$ cat config.mk
export PLATFORM = ihp-sg13g2
export DESIGN_NAME = hazard_ctrl_flat
export DESIGN_NICKNAME = d
export VERILOG_FILES = /design/src/rtl/hazard_ctrl_if.sv /design/src/rtl/hazard_ctrl.sv /design/src/flat_wrapper.sv
export SDC_FILE = /design/constraint.sdc
export NUM_CORES = 1
export LEC_CHECK = 0
export ABC_AREA = 1
export ABC_CLOCK_PERIOD_IN_PS = 3500
export BUFFER_PORTS_ARGS = -buffer_cell sg13g2_buf_2
export CAP_MARGIN = 30
export CORE_MARGIN = 22
export CORE_UTILIZATION = 60
export CTS_BUF_LIST = sg13g2_buf_8
export DETAILED_ROUTE_END_ITERATION = 8
export PLACE_DENSITY = 0.86
export SYNTH_ARGS = -nofsm -noshare
export SYNTH_HDL_FRONTEND = slang
export SYNTH_SLANG_ARGS = --single-unit
$ cat constraint.sdc
create_clock -name clk -period 3.5 [get_ports clk]
set_clock_uncertainty 0.15 [all_clocks]
set_input_delay 0.7 -clock clk [delete_from_list [all_inputs] [get_ports clk]]
set_output_delay 0.7 -clock clk [all_outputs]
set_load 0.02 [all_outputs]
$ cat src/rtl/hazard_ctrl_if.sv
// Bundle between the pipeline control inputs and the hazard unit outputs.
// master drives the ID-stage description and pipeline events; slave is the hazard unit.
interface hazard_ctrl_if;
   logic        id_valid;
   logic [4:0]  id_rs;
   logic [4:0]  id_rt;
   logic        id_uses_rt;
   logic [4:0]  id_rd;
   logic        id_regwrite;
   logic        id_memread;
   logic        branch_taken;
   logic        mem_busy;
   logic [1:0]  c_data1_src;
   logic [1:0]  c_data2_src;
   logic        stall;
   logic        flush;
   logic        freeze;
   logic [15:0] stall_count;

   modport master (
      output id_valid, id_rs, id_rt, id_uses_rt, id_rd, id_regwrite, id_memread,
             branch_taken, mem_busy,
      input  c_data1_src, c_data2_src, stall, flush, freeze, stall_count
   );

   modport slave (
      input  id_valid, id_rs, id_rt, id_uses_rt, id_rd, id_regwrite, id_memread,
             branch_taken, mem_busy,
      output c_data1_src, c_data2_src, stall, flush, freeze, stall_count
   );
endinterface

$ cat src/rtl/hazard_ctrl.sv
// Hazard unit for a 5-stage MIPS-style pipeline: tracks the EX, MEM and WB
// slots, selects ALU operand forwarding, detects load-use stalls, flushes on a
// taken branch, freezes on a busy data memory and counts lost cycles.
module hazard_ctrl (
   input logic          clk,
   input logic          rst,
   hazard_ctrl_if.slave bus
);

   localparam logic [1:0] SRC_REG = 2'b00;
   localparam logic [1:0] SRC_MEM = 2'b10;
   localparam logic [1:0] SRC_WB  = 2'b01;

   // EX slot (_p0), MEM slot (_p1), WB slot (_p2)
   logic        vld_p0;
   logic [4:0]  rs_p0;
   logic [4:0]  rt_p0;
   logic        uses_rt_p0;
   logic [4:0]  rd_p0;
   logic        regwrite_p0;
   logic        memread_p0;

   logic        vld_p1;
   logic [4:0]  rd_p1;
   logic        regwrite_p1;

   logic        vld_p2;
   logic [4:0]  rd_p2;
   logic        regwrite_p2;

   logic [15:0] stall_cnt;

   logic        prod_p0;
   logic        prod_p1;
   logic        prod_p2;
   logic        load_use;
   logic        stall_c;
   logic        flush_c;
   logic        freeze_c;
   logic        bubble;

   // A slot can forward only if it will really write a non-zero register.
   function automatic logic is_producer(input logic vld, input logic regwrite,
                                        input logic [4:0] rd);
      return vld && regwrite && (rd != 5'd0);
   endfunction

   // EX/MEM beats MEM/WB so the youngest value of a register wins.
   function automatic logic [1:0] fwd_sel(input logic ex_vld, input logic [4:0] src,
                                          input logic mem_prod, input logic [4:0] mem_rd,
                                          input logic wb_prod, input logic [4:0] wb_rd);
      logic [1:0] sel;
      sel = SRC_REG;
      if (ex_vld && mem_prod && (mem_rd == src))
         sel = SRC_MEM;
      else if (wb_prod && (wb_rd == src))
         sel = SRC_WB;
      return sel;
   endfunction

   // Counter increment that sticks at all-ones instead of wrapping.
   function automatic logic [15:0] sat_inc(input logic [15:0] val);
      return (val == 16'hFFFF) ? val : val + 16'd1;
   endfunction

   // Combinational hazard decisions from the slots and the current ID inputs.
   always_comb begin
      prod_p0  = is_producer(vld_p0, regwrite_p0, rd_p0);
      prod_p1  = is_producer(vld_p1, regwrite_p1, rd_p1);
      prod_p2  = is_producer(vld_p2, regwrite_p2, rd_p2);
      load_use = bus.id_valid && prod_p0 && memread_p0 &&
                 ((rd_p0 == bus.id_rs) || (bus.id_uses_rt && (rd_p0 == bus.id_rt)));
      flush_c  = bus.branch_taken && vld_p0;
      stall_c  = load_use && !flush_c;
      freeze_c = bus.mem_busy;
      bubble   = stall_c || flush_c;
   end

   // Operand source selects; operand 2 only forwards when rt is actually read.
   always_comb begin
      bus.c_data1_src = fwd_sel(vld_p0, rs_p0, prod_p1, rd_p1, prod_p2, rd_p2);
      bus.c_data2_src = SRC_REG;
      if (uses_rt_p0)
         bus.c_data2_src = fwd_sel(vld_p0, rt_p0, prod_p1, rd_p1, prod_p2, rd_p2);
   end

   assign bus.stall       = stall_c;
   assign bus.flush       = flush_c;
   assign bus.freeze      = freeze_c;
   assign bus.stall_count = stall_cnt;

   // Slot shift register: ID->EX (or bubble), EX->MEM, MEM->WB; held on freeze.
   always_ff @(posedge clk) begin
      if (rst) begin
         vld_p0      <= 1'b0;
         rs_p0       <= 5'd0;
         rt_p0       <= 5'd0;
         uses_rt_p0  <= 1'b0;
         rd_p0       <= 5'd0;
         regwrite_p0 <= 1'b0;
         memread_p0  <= 1'b0;
         vld_p1      <= 1'b0;
         rd_p1       <= 5'd0;
         regwrite_p1 <= 1'b0;
         vld_p2      <= 1'b0;
         rd_p2       <= 5'd0;
         regwrite_p2 <= 1'b0;
      end else if (!freeze_c) begin
         // MEM -> WB
         vld_p2      <= vld_p1;
         rd_p2       <= rd_p1;
         regwrite_p2 <= regwrite_p1;
         // EX -> MEM
         vld_p1      <= vld_p0;
         rd_p1       <= rd_p0;
         regwrite_p1 <= regwrite_p0;
         // ID -> EX; a bubble carries zeroed fields so it can never match
         if (bubble) begin
            vld_p0      <= 1'b0;
            rs_p0       <= 5'd0;
            rt_p0       <= 5'd0;
            uses_rt_p0  <= 1'b0;
            rd_p0       <= 5'd0;
            regwrite_p0 <= 1'b0;
            memread_p0  <= 1'b0;
         end else begin
            vld_p0      <= bus.id_valid;
            rs_p0       <= bus.id_rs;
            rt_p0       <= bus.id_rt;
            uses_rt_p0  <= bus.id_uses_rt;
            rd_p0       <= bus.id_rd;
            regwrite_p0 <= bus.id_regwrite;
            memread_p0  <= bus.id_memread;
         end
      end
   end

   // Lost-cycle counter: any stall, flush or freeze costs one cycle.
   always_ff @(posedge clk) begin
      if (rst)
         stall_cnt <= 16'd0;
      else if (stall_c || flush_c || freeze_c)
         stall_cnt <= sat_inc(stall_cnt);
   end

endmodule

$ cat src/flat_wrapper.sv
// flat-port wrapper written by rule: the top's interface ports become plain ports
module hazard_ctrl_flat 
  (clk, rst, bus_id_valid, bus_id_rs, bus_id_rt, bus_id_uses_rt, bus_id_rd, bus_id_regwrite, bus_id_memread, bus_branch_taken, bus_mem_busy, bus_c_data1_src, bus_c_data2_src, bus_stall, bus_flush, bus_freeze, bus_stall_count);
  hazard_ctrl_if bus_i ();
  input logic clk;
  input logic rst;
  input wire logic [$bits(bus_i.id_valid)-1:0] bus_id_valid;
  input wire logic [$bits(bus_i.id_rs)-1:0] bus_id_rs;
  input wire logic [$bits(bus_i.id_rt)-1:0] bus_id_rt;
  input wire logic [$bits(bus_i.id_uses_rt)-1:0] bus_id_uses_rt;
  input wire logic [$bits(bus_i.id_rd)-1:0] bus_id_rd;
  input wire logic [$bits(bus_i.id_regwrite)-1:0] bus_id_regwrite;
  input wire logic [$bits(bus_i.id_memread)-1:0] bus_id_memread;
  input wire logic [$bits(bus_i.branch_taken)-1:0] bus_branch_taken;
  input wire logic [$bits(bus_i.mem_busy)-1:0] bus_mem_busy;
  output wire logic [$bits(bus_i.c_data1_src)-1:0] bus_c_data1_src;
  output wire logic [$bits(bus_i.c_data2_src)-1:0] bus_c_data2_src;
  output wire logic [$bits(bus_i.stall)-1:0] bus_stall;
  output wire logic [$bits(bus_i.flush)-1:0] bus_flush;
  output wire logic [$bits(bus_i.freeze)-1:0] bus_freeze;
  output wire logic [$bits(bus_i.stall_count)-1:0] bus_stall_count;
  assign bus_i.id_valid = bus_id_valid;
  assign bus_i.id_rs = bus_id_rs;
  assign bus_i.id_rt = bus_id_rt;
  assign bus_i.id_uses_rt = bus_id_uses_rt;
  assign bus_i.id_rd = bus_id_rd;
  assign bus_i.id_regwrite = bus_id_regwrite;
  assign bus_i.id_memread = bus_id_memread;
  assign bus_i.branch_taken = bus_branch_taken;
  assign bus_i.mem_busy = bus_mem_busy;
  assign bus_c_data1_src = bus_i.c_data1_src;
  assign bus_c_data2_src = bus_i.c_data2_src;
  assign bus_stall = bus_i.stall;
  assign bus_flush = bus_i.flush;
  assign bus_freeze = bus_i.freeze;
  assign bus_stall_count = bus_i.stall_count;
  hazard_ctrl u_core (.clk(clk), .rst(rst), .bus(bus_i));
endmodule
Word-level counts from Yosys, hierarchy flattened. Cells that the tools add are included.

Bitwise logic cells: 1. Reduce and logical (&&, ||, !) cells: 25. Mux-type cells: 12. Add/sub/neg operators: 1. Eq/ne operators: 7.

Operator list (count): $eq 5x5->1 (6); $logic_and 1x1->1 (17); $add 16x1->16 const B (1); $eq 16x16->1 const B (1); $mux 5 (3); $reduce_bool 5->1 (3); $mux 1 (6); $mux 2 (3); $logic_or 1x1->1 (3); $reduce_and 2->1 (1); $logic_not 1->1 (1); $not 1->1 (1).

Output and inout port bits: 23. Register bits after elaboration: 49. Input port bits: 23. Word-level logic and storage cells: 60.

Logic depth before layout (Yosys ltp). Gate-level depths: netlist (run 1).

Word-level depth: 9. Gate-level depth with buffers: 12. Mapped depth without buffers: 11.

Least setup slack after synthesis (run 1). OpenSTA, ideal clock, no wires.

Path type: input-to-output. Start point: input port bus_id_rt[0]. End point: output port bus_stall. Data arrival time: 1.242 ns. Path slack: 1.408 ns. Cell stages on the path: 6. Cells stage by stage: xor2_1 > nor4_1 > nand4_1 > nand2_1 > nand2_1 > inv_1.

Word-level cells in the longest chain between the ends: 5.

RTL lines: start: declaration (RTL line flat_wrapper.sv:9) `input wire logic [$bits(bus_i.id_rt)-1:0] bus_id_rt;`; $eq 5x5->1 (RTL line hazard_ctrl.sv:72) `((rd_p0 == bus.id_rs) || (bus.id_uses_rt && (rd_p0 == bus.id_rt)));`; $logic_and 1x1->1 (RTL line hazard_ctrl.sv:72); $logic_or 1x1->1 (RTL line hazard_ctrl.sv:72); $logic_and 1x1->1 (RTL line hazard_ctrl.sv:71) `load_use = bus.id_valid && prod_p0 && memread_p0 &&`; $logic_and 1x1->1 (RTL line hazard_ctrl.sv:74) `stall_c = load_use && !flush_c;`; end: declaration (RTL line flat_wrapper.sv:18) `output wire logic [$bits(bus_i.stall)-1:0] bus_stall;`.

Every way passes these cells.

Worst setup path in the final report (run 1).
Start point: register u_core.stall_cnt[2] (netlist: u_core.bus.stall_count[2]). End point: register u_core.stall_cnt[6] (netlist: u_core.bus.stall_count[6]).

Word-level cells in the longest chain between the ends: 3. Elaborated cells between the ends (all ways): 4. Classes of those cells: add/sub (1); eq/ne (1); bitwise (1); reduce/logical (1).

RTL lines: start: declaration (RTL line hazard_ctrl.sv:31) `logic [15:0] stall_cnt;`; start signal: assignment (RTL line hazard_ctrl.sv:143) `stall_cnt <= sat_inc(stall_cnt);`; parallel branches: the longest is 3 deep, another holds $add 16x1->16.

Several ways; the timed one is not identified. A chain may end at the register's enable or synchronous reset.

==> results of run 1 <==
==> critical path, delay by kind of cell, from the launching register on <==
kind / cells / cell delay, ns
and+or+nand+nor: 10 / 1.48
buffers and inverters: 3 / 0.42
DFF: 1 / 0.23
==> power by group through the flow <==
stage	Sequential (mW)	Combinational (mW)	Clock (mW)
CTS	0.809	0.102	0.341
global placement	0.814	0.0970	0
finish	0.809	0.103	0.335
floorplan	0.813	0.0682	0
detailed placement	0.815	0.101	0
global route	0.811	0.116	0.362
==> cell type report <==
type / count / area, um2 / area share [%]
clock buffer: 9 / 212 / 3.64
tie: 49 / 356 / 6.09
sequential: 49 / 2400 / 41.1
clock inverter: 7 / 38.1 / 0.653
multi-input combinational: 210 / 2120 / 36.4
inverter: 29 / 158 / 2.71
timing repair buffer: 64 / 546 / 9.36
==> flip-flops by register name, summed over array words and instances, names as in the netlist <==
| name | cells |
|---|---|
| u_core.vld_p2 | 1 |
| u_core.uses_rt_p0 | 1 |
| u_core.regwrite_p2 | 1 |
| u_core.rd_p0 | 5 |
| u_core.vld_p0 | 1 |
| u_core.memread_p0 | 1 |
| u_core.regwrite_p1 | 1 |
| u_core.vld_p1 | 1 |
| u_core.regwrite_p0 | 1 |
| u_core.rd_p2 | 5 |
| u_core.rt_p0 | 5 |
| u_core.rs_p0 | 5 |
| u_core.rd_p1 | 5 |
| u_core.bus.stall_count | 16 |
==> cell families after synthesis <==
group           count (synthesis)  synth area share (%)
simple gates                  109                  19.7
compound gates                 66                  13.8
flops                          49                  49.8
buf+inv                        44                  6.02
xor+xnor                       35                  10.5
other cells                     1                 0.151
==> placed cells by master, fill, tap and decap left out, drive strengths merged, types with 17 or more instances in the layout <==
cell	synthesis	final
buf	15	73
dfrbpq	49	49
tiehi	1	49
inv	29	36
nor2	35	35
nand2	33	33
a21oi	30	30
xor2	19	19
a22oi	19	19
o21ai	17	17
==> routing by layer <==
layer | vias up | GRT usage (%) | wire length [um]
Metal4 | 0 | 0 | 229
Metal3 | 50 | 11.1 | 3920
Metal5 | - | 0 | 0
Metal1 | 1228 | - | -
Metal2 | 993 | 18.6 | 4830
==> worst max path at each step <==
stage / startpoint / endpoint / slack (ns)
floorplan: bus_id_rt[0] / bus_stall / 1.41
global placement: u_core.bus.stall_count[2] / u_core.bus.stall_count[6] / 1.19
detailed placement: u_core.bus.stall_count[2] / u_core.bus.stall_count[6] / 1.11
CTS: u_core.bus.stall_count[2] / u_core.bus.stall_count[6] / 1.12
global route: u_core.bus.stall_count[2] / u_core.bus.stall_count[6] / 0.92
finish: u_core.bus.stall_count[2] / u_core.bus.stall_count[6] / 1.10
==> stage by stage <==
stage,power (mW),instance area (um2),worst slack (ns)
global placement,0.911,5580,1.19
detailed placement,0.916,5580,1.11
global route,1.29,5840,0.920
CTS,1.25,5840,1.12
floorplan,0.881,5170,1.41
finish,1.25,5840,1.10
==> summary.md, run 1 <==
| Metric | Value |
|---|---|
| Run status | finished, final reports clean |
| Count leader, synth | dfrbpq_1 |
| Maximum vdd ir drop | ~2.5 mV |
| NetSw | 0.220 mW |
| Yosys warns | 1 |
| Core area | between 7000 and 8000 um2 |
| Wire per inst | 21.5 um |
| Hold Buf Count CTS | 0 |
| Vert. Die Dim | 134 um |
| Most common flop cell mapped by yosys | dfrbpq_1 |
| Worst hold endpoint | u_core.vld_p2 |
| GP Congestion | 0.517 |
| Crit path required time | about 3.4 ns |
| WHS | 0.141 ns |
| Slew headroom | between 80% and 90% |
| Initial DRC Count | about 130 |
| Number of cells in the design after placement | 401 |
| Synth Register Bits | 49 |
| Number of detailed-route iterations in the first pass | 4 |
| Final TNS setup | 0 ns |
| Final period util | 68.5% |
| Syn Inst Count | 304 |
| Via count | approximately 2300 |
| FF-to-FF End | u_core.bus.stall_count[6] |
| Cell depth of the worst flop-to-flop path | 13 |
| Min Tclk post-route | 2.40 ns |
| Post-CTS Resized | 0 |
| Largest net degree at the start of global routing | 9 |
| Register clock-pin slew on the reported worst setup and hold paths | 0.03 ns |
| # port buffers | 45 |
| HP Class | register to register |
| First-pass GRT wire length | between 10000 and 15000 um |
| Die area | 17900 um2 |
| Tap cells | 0 |
| Hold Path Depth | 2 |
| Max-fanout violation count | 0 |
| Clk sinks | a little under 50 |
| CTS buffer count | 9 |
| Die width | roughly 130 um |
| Hold Fails Final Rpt | 0 |
| GRT overflow | 0 |
| LEAKAGE | 153 nW |
| Std cell rows | 23 |
| Initial antenna violation count | 0 |
| Synthesized cell area | 4820 um2 |
| Worst-path fanout max | 7 |
| Fmax | about 420 MHz |
| IO Pins | 46 |
| Startpoint types | register |
| Worst skew pair latency | 0.17 ns |
| Worst-margin pin slew | 0.267 ns |
| CP max stage delay | 0.27 ns |
| Post-route insts no fill | approximately 420 |
| Proportion of power drawn by flip-flops and latches | roughly two thirds |
| WL final | 8990 um |
| Critical Path AT | 2.30 ns |
| DRC viols | 0 |
| Seq/Total Area, Yosys | 49.8% |
| Max-slew violation count | 0 |
| DRT antenna net count | 0 |
| Post CTS Setup Buffer Count | 0 |
| Pwr dens | between 200 and 250 nW/um2 |
| H-tree Lvls | 3 |
| Layout area overhead | 21.0% |
| Clock network fraction of design power | 26.9% |
| P_int | 1.03 mW |
| Share of layout cells above drive strength 1 | 17.7% |
| DPL Wire Length | 7260 um |
| Reg2reg start | u_core.bus.stall_count[2] |
| Syn avg cell area | 15.9 um2 |
| Final setup violation count | 0 |
| Filler instances | 349 |
| Initial Util | 62.1% |
| Layout Nets | 435 |
| Share of the synthesized area in the top cell type | 49.8% |
| CTS tree | built |
| Crit path top cell by count | nor3_2 |
| Most frequent cells after synthesis | 49 x dfrbpq_1, 30 x nor2_1, 29 x inv_1, 27 x nand2_1, 24 x a21oi_1 |
| Synth cell types | 26 |
| Switch share | 17.6% |
| Crit path cell chain | inv_1 -> nor3_2 -> nand4_1 -> nor3_2 -> nand3_1 -> nor3_2 -> nand3_1 -> nand2_2 -> buf_1 -> buf_1 -> nand2_1 -> nand2_1 -> nor2_2 |
| Hold_sp | u_core.vld_p2 |
| GRT Util Overall | 7.19% |
| Routed vias/inst | 5.45 |
| Util after Layout | 75.2% |
| RSZ-0062 raised after global routing | false |
| CTS Buffer Depth | 2 |
| Critical path's slowest cell | nand4_1 |
| Root Driver | buf_8 |
| Diodes inserted | 0 |
| Comb power frac | roughly 8.3% |
| Vias in the first global route | 2253 |
| Largest cells by area after synthesis | dfrbpq_1 50%, xor2_1 5.7%, xnor2_1 4.8% |
| R2r setup slk | 1.10 ns |
| Setup CP Type | register to register |
| Max Cap Viol | 0 |
| Post-synth top area cell | dfrbpq_1 |
| Crit end category | register |
Power figures use the tool's default switching activity.
==> run 2: changes to the inputs <==
Settings changed: ABC_AREA 1 to 0, ABC_CLOCK_PERIOD_IN_PS 3500 to 1950, CORE_UTILIZATION 60 to 53, PLACE_DENSITY 0.86 to 0.8.
Clock period 3.5 ns to 1.95 ns, I/O delays scaled along.
==> run 2 against run 1 <==
Effect of this change: global-route usage shrank 0.86 points; sequential power grew 77%; sequential cell count is the same; utilization shrank 10 points; non-clock buffer count shrank 4; worst setup slack lost 0.95 ns; combinational power grew 39%; final area grew 0.96%; wire length shrank 2.0%; sequential share of layout area shrank 0.39 points; critical endpoint is now bus_c_data1_src[0]; largest cell class unchanged; highest routed layer unchanged.
==> summary.md, run 2 <==
| Metric | Value |
|---|---|
| CP max stage delay | 0.29 ns (+0.02 ns) |
| Max Cap Viol | 0 (unchanged) |
| Min Tclk post-route | 1.80 ns |
| Crit path cell chain | nor4_1 -> nand2b_1 -> nand4_1 -> nor4_1 -> nor4_1 -> buf_2 |
| Initial Util | 54.2% (-7.9 points) |
| Setup crit start | u_core.rd_p1[1] |
| Final setup violation count | 0 (unchanged) |
| Slew headroom | 88.1% (-1.2 points) |
| Crit end category | output pin |
| Worst setup margin | 0.154 ns (-0.949 ns) |
| Routed wl Metal4 | 94 um (-59%) |
| Setup crit end | bus_c_data1_src[0] |
| Critical path buffers and inverters | 1 (-2) |
| Post CTS Setup Buffer Count | 0 (unchanged) |
| Dpl ws | 0.107 ns (-1.01 ns) |
| Via count | 2195 (-3.3%) |
| WL final | 8800 um (-2.0%) |
| Critical path's slowest cell | nor4_1 |
| Initial antenna violation count | 0 (unchanged) |
| Cell depth of the worst flop-to-flop path | 7 (-6) |
| Worst-margin pin slew | 0.298 ns (+0.0304 ns) |
| FF-to-FF End | u_core.bus.stall_count[4] |
| DPL Wire Length | 6750 um (-6.9%) |
| Crit path required time | 1.41 ns (-2.00 ns) |
| Synth cell types | 33 (+27%) |
| H-tree Lvls | 3 (unchanged) |
| Crit path max-delay family | simple AND/OR/NAND/NOR gates |
| Yosys warns | 1 (unchanged) |
| GRT overflow | 0 (unchanged) |
| Clk sinks | 49 (unchanged) |
| Worst skew pair latency | 0.17 ns (about the same) |
| Core area | 9070 um2 (+17%) |
| Tap cells | 0 (unchanged) |
| Synthesized cell area | 4920 um2 (+2.0%) |
| Most frequent cells in the layout | 49 x dfrbpq_1, 49 x tiehi, 46 x buf_2 |
| Most common flop cell mapped by yosys | dfrbpq_1 |
| First-pass GRT wire length | 14200 um (-0.96%) |
| Maximum vdd ir drop | 2.48 mV (+1.1%) |
| Filler instances | 489 (+40%) |
| CTS Buffer Depth | 2 (unchanged) |
| Util after Layout | 64.9% (-10 points) |
| Most frequent cells after synthesis | 49 x dfrbpq_1, 25 x and2_1, 24 x a21o_1, 22 x a21oi_1, 22 x xor2_1 |
| Largest net degree at the start of global routing | 9 (unchanged) |
| Root Driver | buf_8 |
| Die area | 19700 um2 (+10%) |
| Synth Register Bits | 49 (unchanged) |
| Largest cells by area after synthesis | dfrbpq_1 49%, xor2_1 6.5%, a21o_1 6.2% |
| Hold Buf Count CTS | 0 (unchanged) |
| CTS buffer count | 9 (unchanged) |
| Diodes inserted | 0 (unchanged) |
| Run status | finished, final reports clean |
| Fmax | 557 MHz |
| Startpoint types | register |
| DRT antenna net count | 0 (unchanged) |
| RSZ-0062 raised after global routing | false |
| Max-slew violation count | 0 (unchanged) |
| Routed wire length on Metal3 | 3780 um (-3.7%) |
| Final period util | 92.1% |
| Hold Fails Final Rpt | 0 (unchanged) |
| LEAKAGE | 223 nW (+46%) |
| Layout area overhead | 19.8% |
| Count leader, synth | dfrbpq_1 |
| Share of layout cells above drive strength 1 | 15.4% (-2.3 points) |
| Std cell rows | 25 (+8.7%) |
| Pwr dens | 369 nW/um2 (+73%) |
| R2r setup slk | 0.29 ns (-0.81 ns) |
| Max reg flops | 16 (unchanged) |
| Setup CP Type | register to output pin |
| CTS tree | built |
| Max-fanout violation count | 0 (unchanged) |
| Syn avg cell area | 17.1 um2 (+8.0%) |
| Register clock-pin slew on the reported worst setup and hold paths | 0.03 ns (about the same) |
| Die width | 140 um (+5.0%) |
| Syn Inst Count | 287 (-5.6%) |
| Layout Nets | 414 (-4.8%) |
| Worst-path fanout max | 5 (-2) |
| GRT Util Overall | 6.33% (-0.86 points) |
| Reg2reg start | u_core.rd_p0[4] |
| GP Congestion | 0.498 (-3.6%) |
| WL Metal2 | 4930 um (+2.0%) |
| Post-CTS Resized | 0 (unchanged) |
| Critical Path AT | 1.26 ns (-1.04 ns) |
| DRC viols | 0 (unchanged) |
| Routed vias/inst | 5.54 (+1.8%) |
| Crit path top cell by count | nor4_1 |
| Seq/Total Area, Yosys | 48.8% (-0.96 points) |
| Vert. Die Dim | 140 um (+5.0%) |
| Final TNS setup | 0 ns (unchanged) |
| Wire per inst | 22.2 um (+3.2%) |
| CP Depth | 6 (-7) |
| Number of detailed-route iterations in the first pass | 4 (unchanged) |
| HP Class | register to register |
| Post-synth top area cell | dfrbpq_1 |
| # port buffers | 45 (unchanged) |
| Share of the synthesized area in the top cell type | 48.8% (-0.96 points) |
| Initial DRC Count | 136 (+7.1%) |
| Vias in the first global route | 2297 (+2.0%) |
| IO Pins | 46 (unchanged) |
==> run 2: layer usage <==
metal | part of all wire [%] | vias to the layer above | global-route usage (%)
Metal5 | 0 | - | 0
Metal4 | 1.1 | 0 | 0
Metal3 | 43 | 19 | 9.43
Metal2 | 56 | 989 | 16.8
Metal1 | - | 1187 | -
==> run 2: how the worst min path moves through the flow <==
stage	startpoint	endpoint	cells after the start
after global routing	u_core.vld_p2	u_core.vld_p2	2
after floorplan	u_core.vld_p2	u_core.vld_p2	2
after CTS	u_core.vld_p2	u_core.vld_p2	2
after detailed placement	u_core.vld_p2	u_core.vld_p2	2
final	u_core.vld_p2	u_core.vld_p2	2
after global placement	u_core.vld_p2	u_core.vld_p2	2
==> run 2: cells by family (layout without fill, tap and decap cells) <==
group	count (synthesis)	after routing	share of synthesized area, %
multiplexers	7	7	2.58
AND/OR/NAND/NOR	125	125	24.1
other	1	49	0.148
buffers and inverters	23	84	3.80
flip-flops	49	49	48.8
AO/OA/AOI/OAI	51	51	11.4
XOR/XNOR	31	31	9.15
==> run 2: worst min-delay path: cells and delay by family, from the launching register on <==
kind | cells | cell delay (ns)
simple gates | 1 | 0.04
compound gates | 1 | 0.05
flops | 1 | 0.18
==> run 2: per-stage QoR <==
stage / instances / total power [mW] / hold WS (ns) / cell area, um2
2_1_floorplan: 335 / 1.53 / 0.129 / 5270
4_1_cts: 396 / 2.19 / 0.160 / 5890
3_3_place_gp: 380 / 1.58 / 0.143 / 5640
6_report: 396 / 2.18 / 0.153 / 5890
3_5_place_dp: 380 / 1.58 / 0.150 / 5640
5_1_grt: 396 / 2.25 / 0.179 / 5890
==> run 2: final cells by class <==
type                            instances  area [um2]  area share [%]
Clock buffer                            9         212            3.60
Clock inverter                          7        38.1           0.647
Inverter                                8        43.5           0.739
Multi-Input combinational cell        214        2320            39.4
Sequential cell                        49        2400            40.7
Tie cell                               49         356            6.04
Timing Repair Buffer                   60         519            8.81
==> run 2: power by group <==
| group | internal (mW) | switching [mW] | total [mW] |
|---|---|---|---|
| clock | 0.350 | 0.256 | 0.606 |
| sequential | 1.40 | 0.0264 | 1.43 |
| combinational | 0.0687 | 0.0740 | 0.143 |
==> run 3: changes to the inputs <==
Settings changed: CORE_UTILIZATION 53 to 51, CTS_BUF_LIST sg13g2_buf_8 to unset, PLACE_DENSITY 0.8 to 0.77.
==> run 3 against run 2 <==
Effect of this change: non-clock buffer count is 1 higher; worst setup slack worse by 0.021 ns; clock power is 33% lower; sequential share of layout area is 0.38 points higher; sequential cell count stayed put; first-iteration DRC count is 15% higher; die area is 2.7% higher.
==> summary.md, run 3 (synthesis results as in run 2) <==
| Metric | Value |
|---|---|
| Final TNS setup | 0 ns (unchanged) |
| Clk sinks | 49 (unchanged) |
| DPL Wire Length | 7040 um (+4.3%) |
| Post CTS Setup Buffer Count | 0 (unchanged) |
| Busiest grt layer | Metal2 |
| Crit path required time | 1.41 ns (about the same) |
| Fmax | 550 MHz (-1.2%) |
| CTS Buffer Depth | 2 (unchanged) |
| Area of the multi-input gates | 2340 um2 (+0.94%) |
| Slew headroom | 88.0% (about the same) |
| Register clock-pin slew on the reported worst setup and hold paths | 0.05 ns (+0.02 ns) |
| Max reg flops | 16 (unchanged) |
| CTS buffer count | 9 (unchanged) |
| Worst skew pair latency | 0.23 ns (+0.06 ns) |
| DRT antenna net count | 0 (unchanged) |
| Initial antenna violation count | 0 (unchanged) |
| RSZ-0062 raised after global routing | false |
| First-pass GRT wire length | 13900 um (-1.5%) |
| Power, Total | 1.97 mW (-9.4%) |
| Hold Fails Final Rpt | 0 (unchanged) |
| Setup CP Type | register to output pin |
| Std cell rows | 25 (unchanged) |
| Die area | 20200 um2 (+2.7%) |
| Routed vias/inst | 5.44 (-1.8%) |
| Most frequent cells in the layout | 49 x dfrbpq_1, 49 x tiehi, 45 x buf_2 |
| WHS | 0.157 ns (+0.00365 ns) |
| GP Congestion | 0.496 (-0.36%) |
| Number of detailed-route iterations in the first pass | 4 (unchanged) |
| Via count | 2161 (-1.5%) |
| Initial Util | 53.1% (-1.1 points) |
| Vias in the first global route | 2212 (-3.7%) |
| CTS tree | built |
| Diodes inserted | 0 (unchanged) |
| Layout area overhead | 18.7% |
| GR Util Metal2 | 16.8% (about the same) |
| Max-fanout violation count | 0 (unchanged) |
| Share of layout cells above drive strength 1 | 15.6% (+0.21 points) |
| Maximum vdd ir drop | 2.56 mV (+3.2%) |
| Core area | 9250 um2 (+2.0%) |
| # port buffers | 45 (unchanged) |
| Largest net degree at the start of global routing | 9 (unchanged) |
| Worst-margin pin slew | 0.300 ns (+0.00186 ns) |
| Final setup violation count | 0 (unchanged) |
| Max Cap Viol | 0 (unchanged) |
| Max-slew violation count | 0 (unchanged) |
| Crit end category | output pin |
| Filler instances | 495 (+1.2%) |
| Worst-path fanout max | 5 (unchanged) |
| Initial DRC Count | 157 (+15%) |
| WL final | 8860 um (+0.68%) |
| GRT Util Overall | 6.24% (-0.089 points) |
| Final period util | 93.2% (+1.1 points) |
| DRC viols | 0 (unchanged) |
| Wire per inst | 22.3 um (+0.43%) |
| HP Class | register to register |
| Vert. Die Dim | 142 um (+1.3%) |
| Root Driver | buf_4 |
| Run status | finished, final reports clean |
| GRT overflow | 0 (unchanged) |
| H-tree Lvls | 3 (unchanged) |
| Startpoint types | register |
| LEAKAGE | 237 nW (+6.1%) |
| Layout Nets | 415 (+0.24%) |
| Critical Path AT | 1.28 ns (+0.02 ns) |
| IO Pins | 46 (unchanged) |
| Tap cells | 0 (unchanged) |
| Metal4 Usage GRT | 0% (unchanged) |
| Grt Metal3 use | 9.12% (-0.31 points) |
| Register area | 2400 um2 (unchanged) |
| Die width | 142 um (+1.3%) |
| Pwr dens | 338 nW/um2 (-8.5%) |
| Min Tclk post-route | 1.82 ns (+0.0215 ns) |
==> run 3: layer usage <==
| layer | wire length [um] | part of all wire, % |
|---|---|---|
| Metal3 | 3560 | 40 |
| Metal5 | 0 | 0 |
| Metal4 | 172 | 1.9 |
| Metal2 | 5130 | 58 |
==> run 3: metrics by stage <==
step                      cells  utilization (%)  instance area [um2]  setup slack [ns]
after floorplan             335                -                 5270             0.331
after global placement      381             61.0                 5650             0.124
after detailed placement    381             61.0                 5650            0.0547
after CTS                   397             62.8                 5820            0.0657
after global routing        397             63.1                 5840           0.00499
final                       397             63.1                 5840             0.133
==> run 3: layout make-up <==
cell class / count / area share, %
multi-input combinational: 214 / 40.2
tie: 49 / 6.09
inverter: 8 / 0.746
clock inverter: 7 / 0.653
clock buffer: 9 / 2.24
timing repair buffer: 61 / 8.98
sequential: 49 / 41.1
==> run 3: path summary, 6_finish.rpt <==
kind | from | endpoint | slack, ns | depth (start not counted)
worst max-delay path | u_core.rd_p1[1] | bus_c_data2_src[1] | 0.13 | 6
worst min-delay path | u_core.regwrite_p2 | u_core.regwrite_p2 | 0.16 | 2
worst max register to register | u_core.rd_p0[4] | u_core.bus.stall_count[1] | 0.25 | 7
worst min register to register | u_core.regwrite_p2 | u_core.regwrite_p2 | 0.16 | 2
==> run 3: power by group <==
part           total (mW)  internal, mW  switching, mW
combinational       0.144        0.0687         0.0753
sequential           1.42          1.39         0.0270
clock               0.407         0.181          0.226
total                1.97          1.64          0.328
==> run 3: worst max-delay path, cell delays in order (launching register included) <==
cell and delay [ns]:
dfrbpq_1 0.26, nor4_1 0.08, nand2b_1 0.05, nand4_1 0.21
nor4_2 0.21, and2_1 0.13, buf_2 0.10
==> run 3: what timing repair did <==
action                                  4_1_cts  5_1_grt
resized for setup                             0        2
endpoints found under the setup margin        0        3
hold buffers                                  0        0
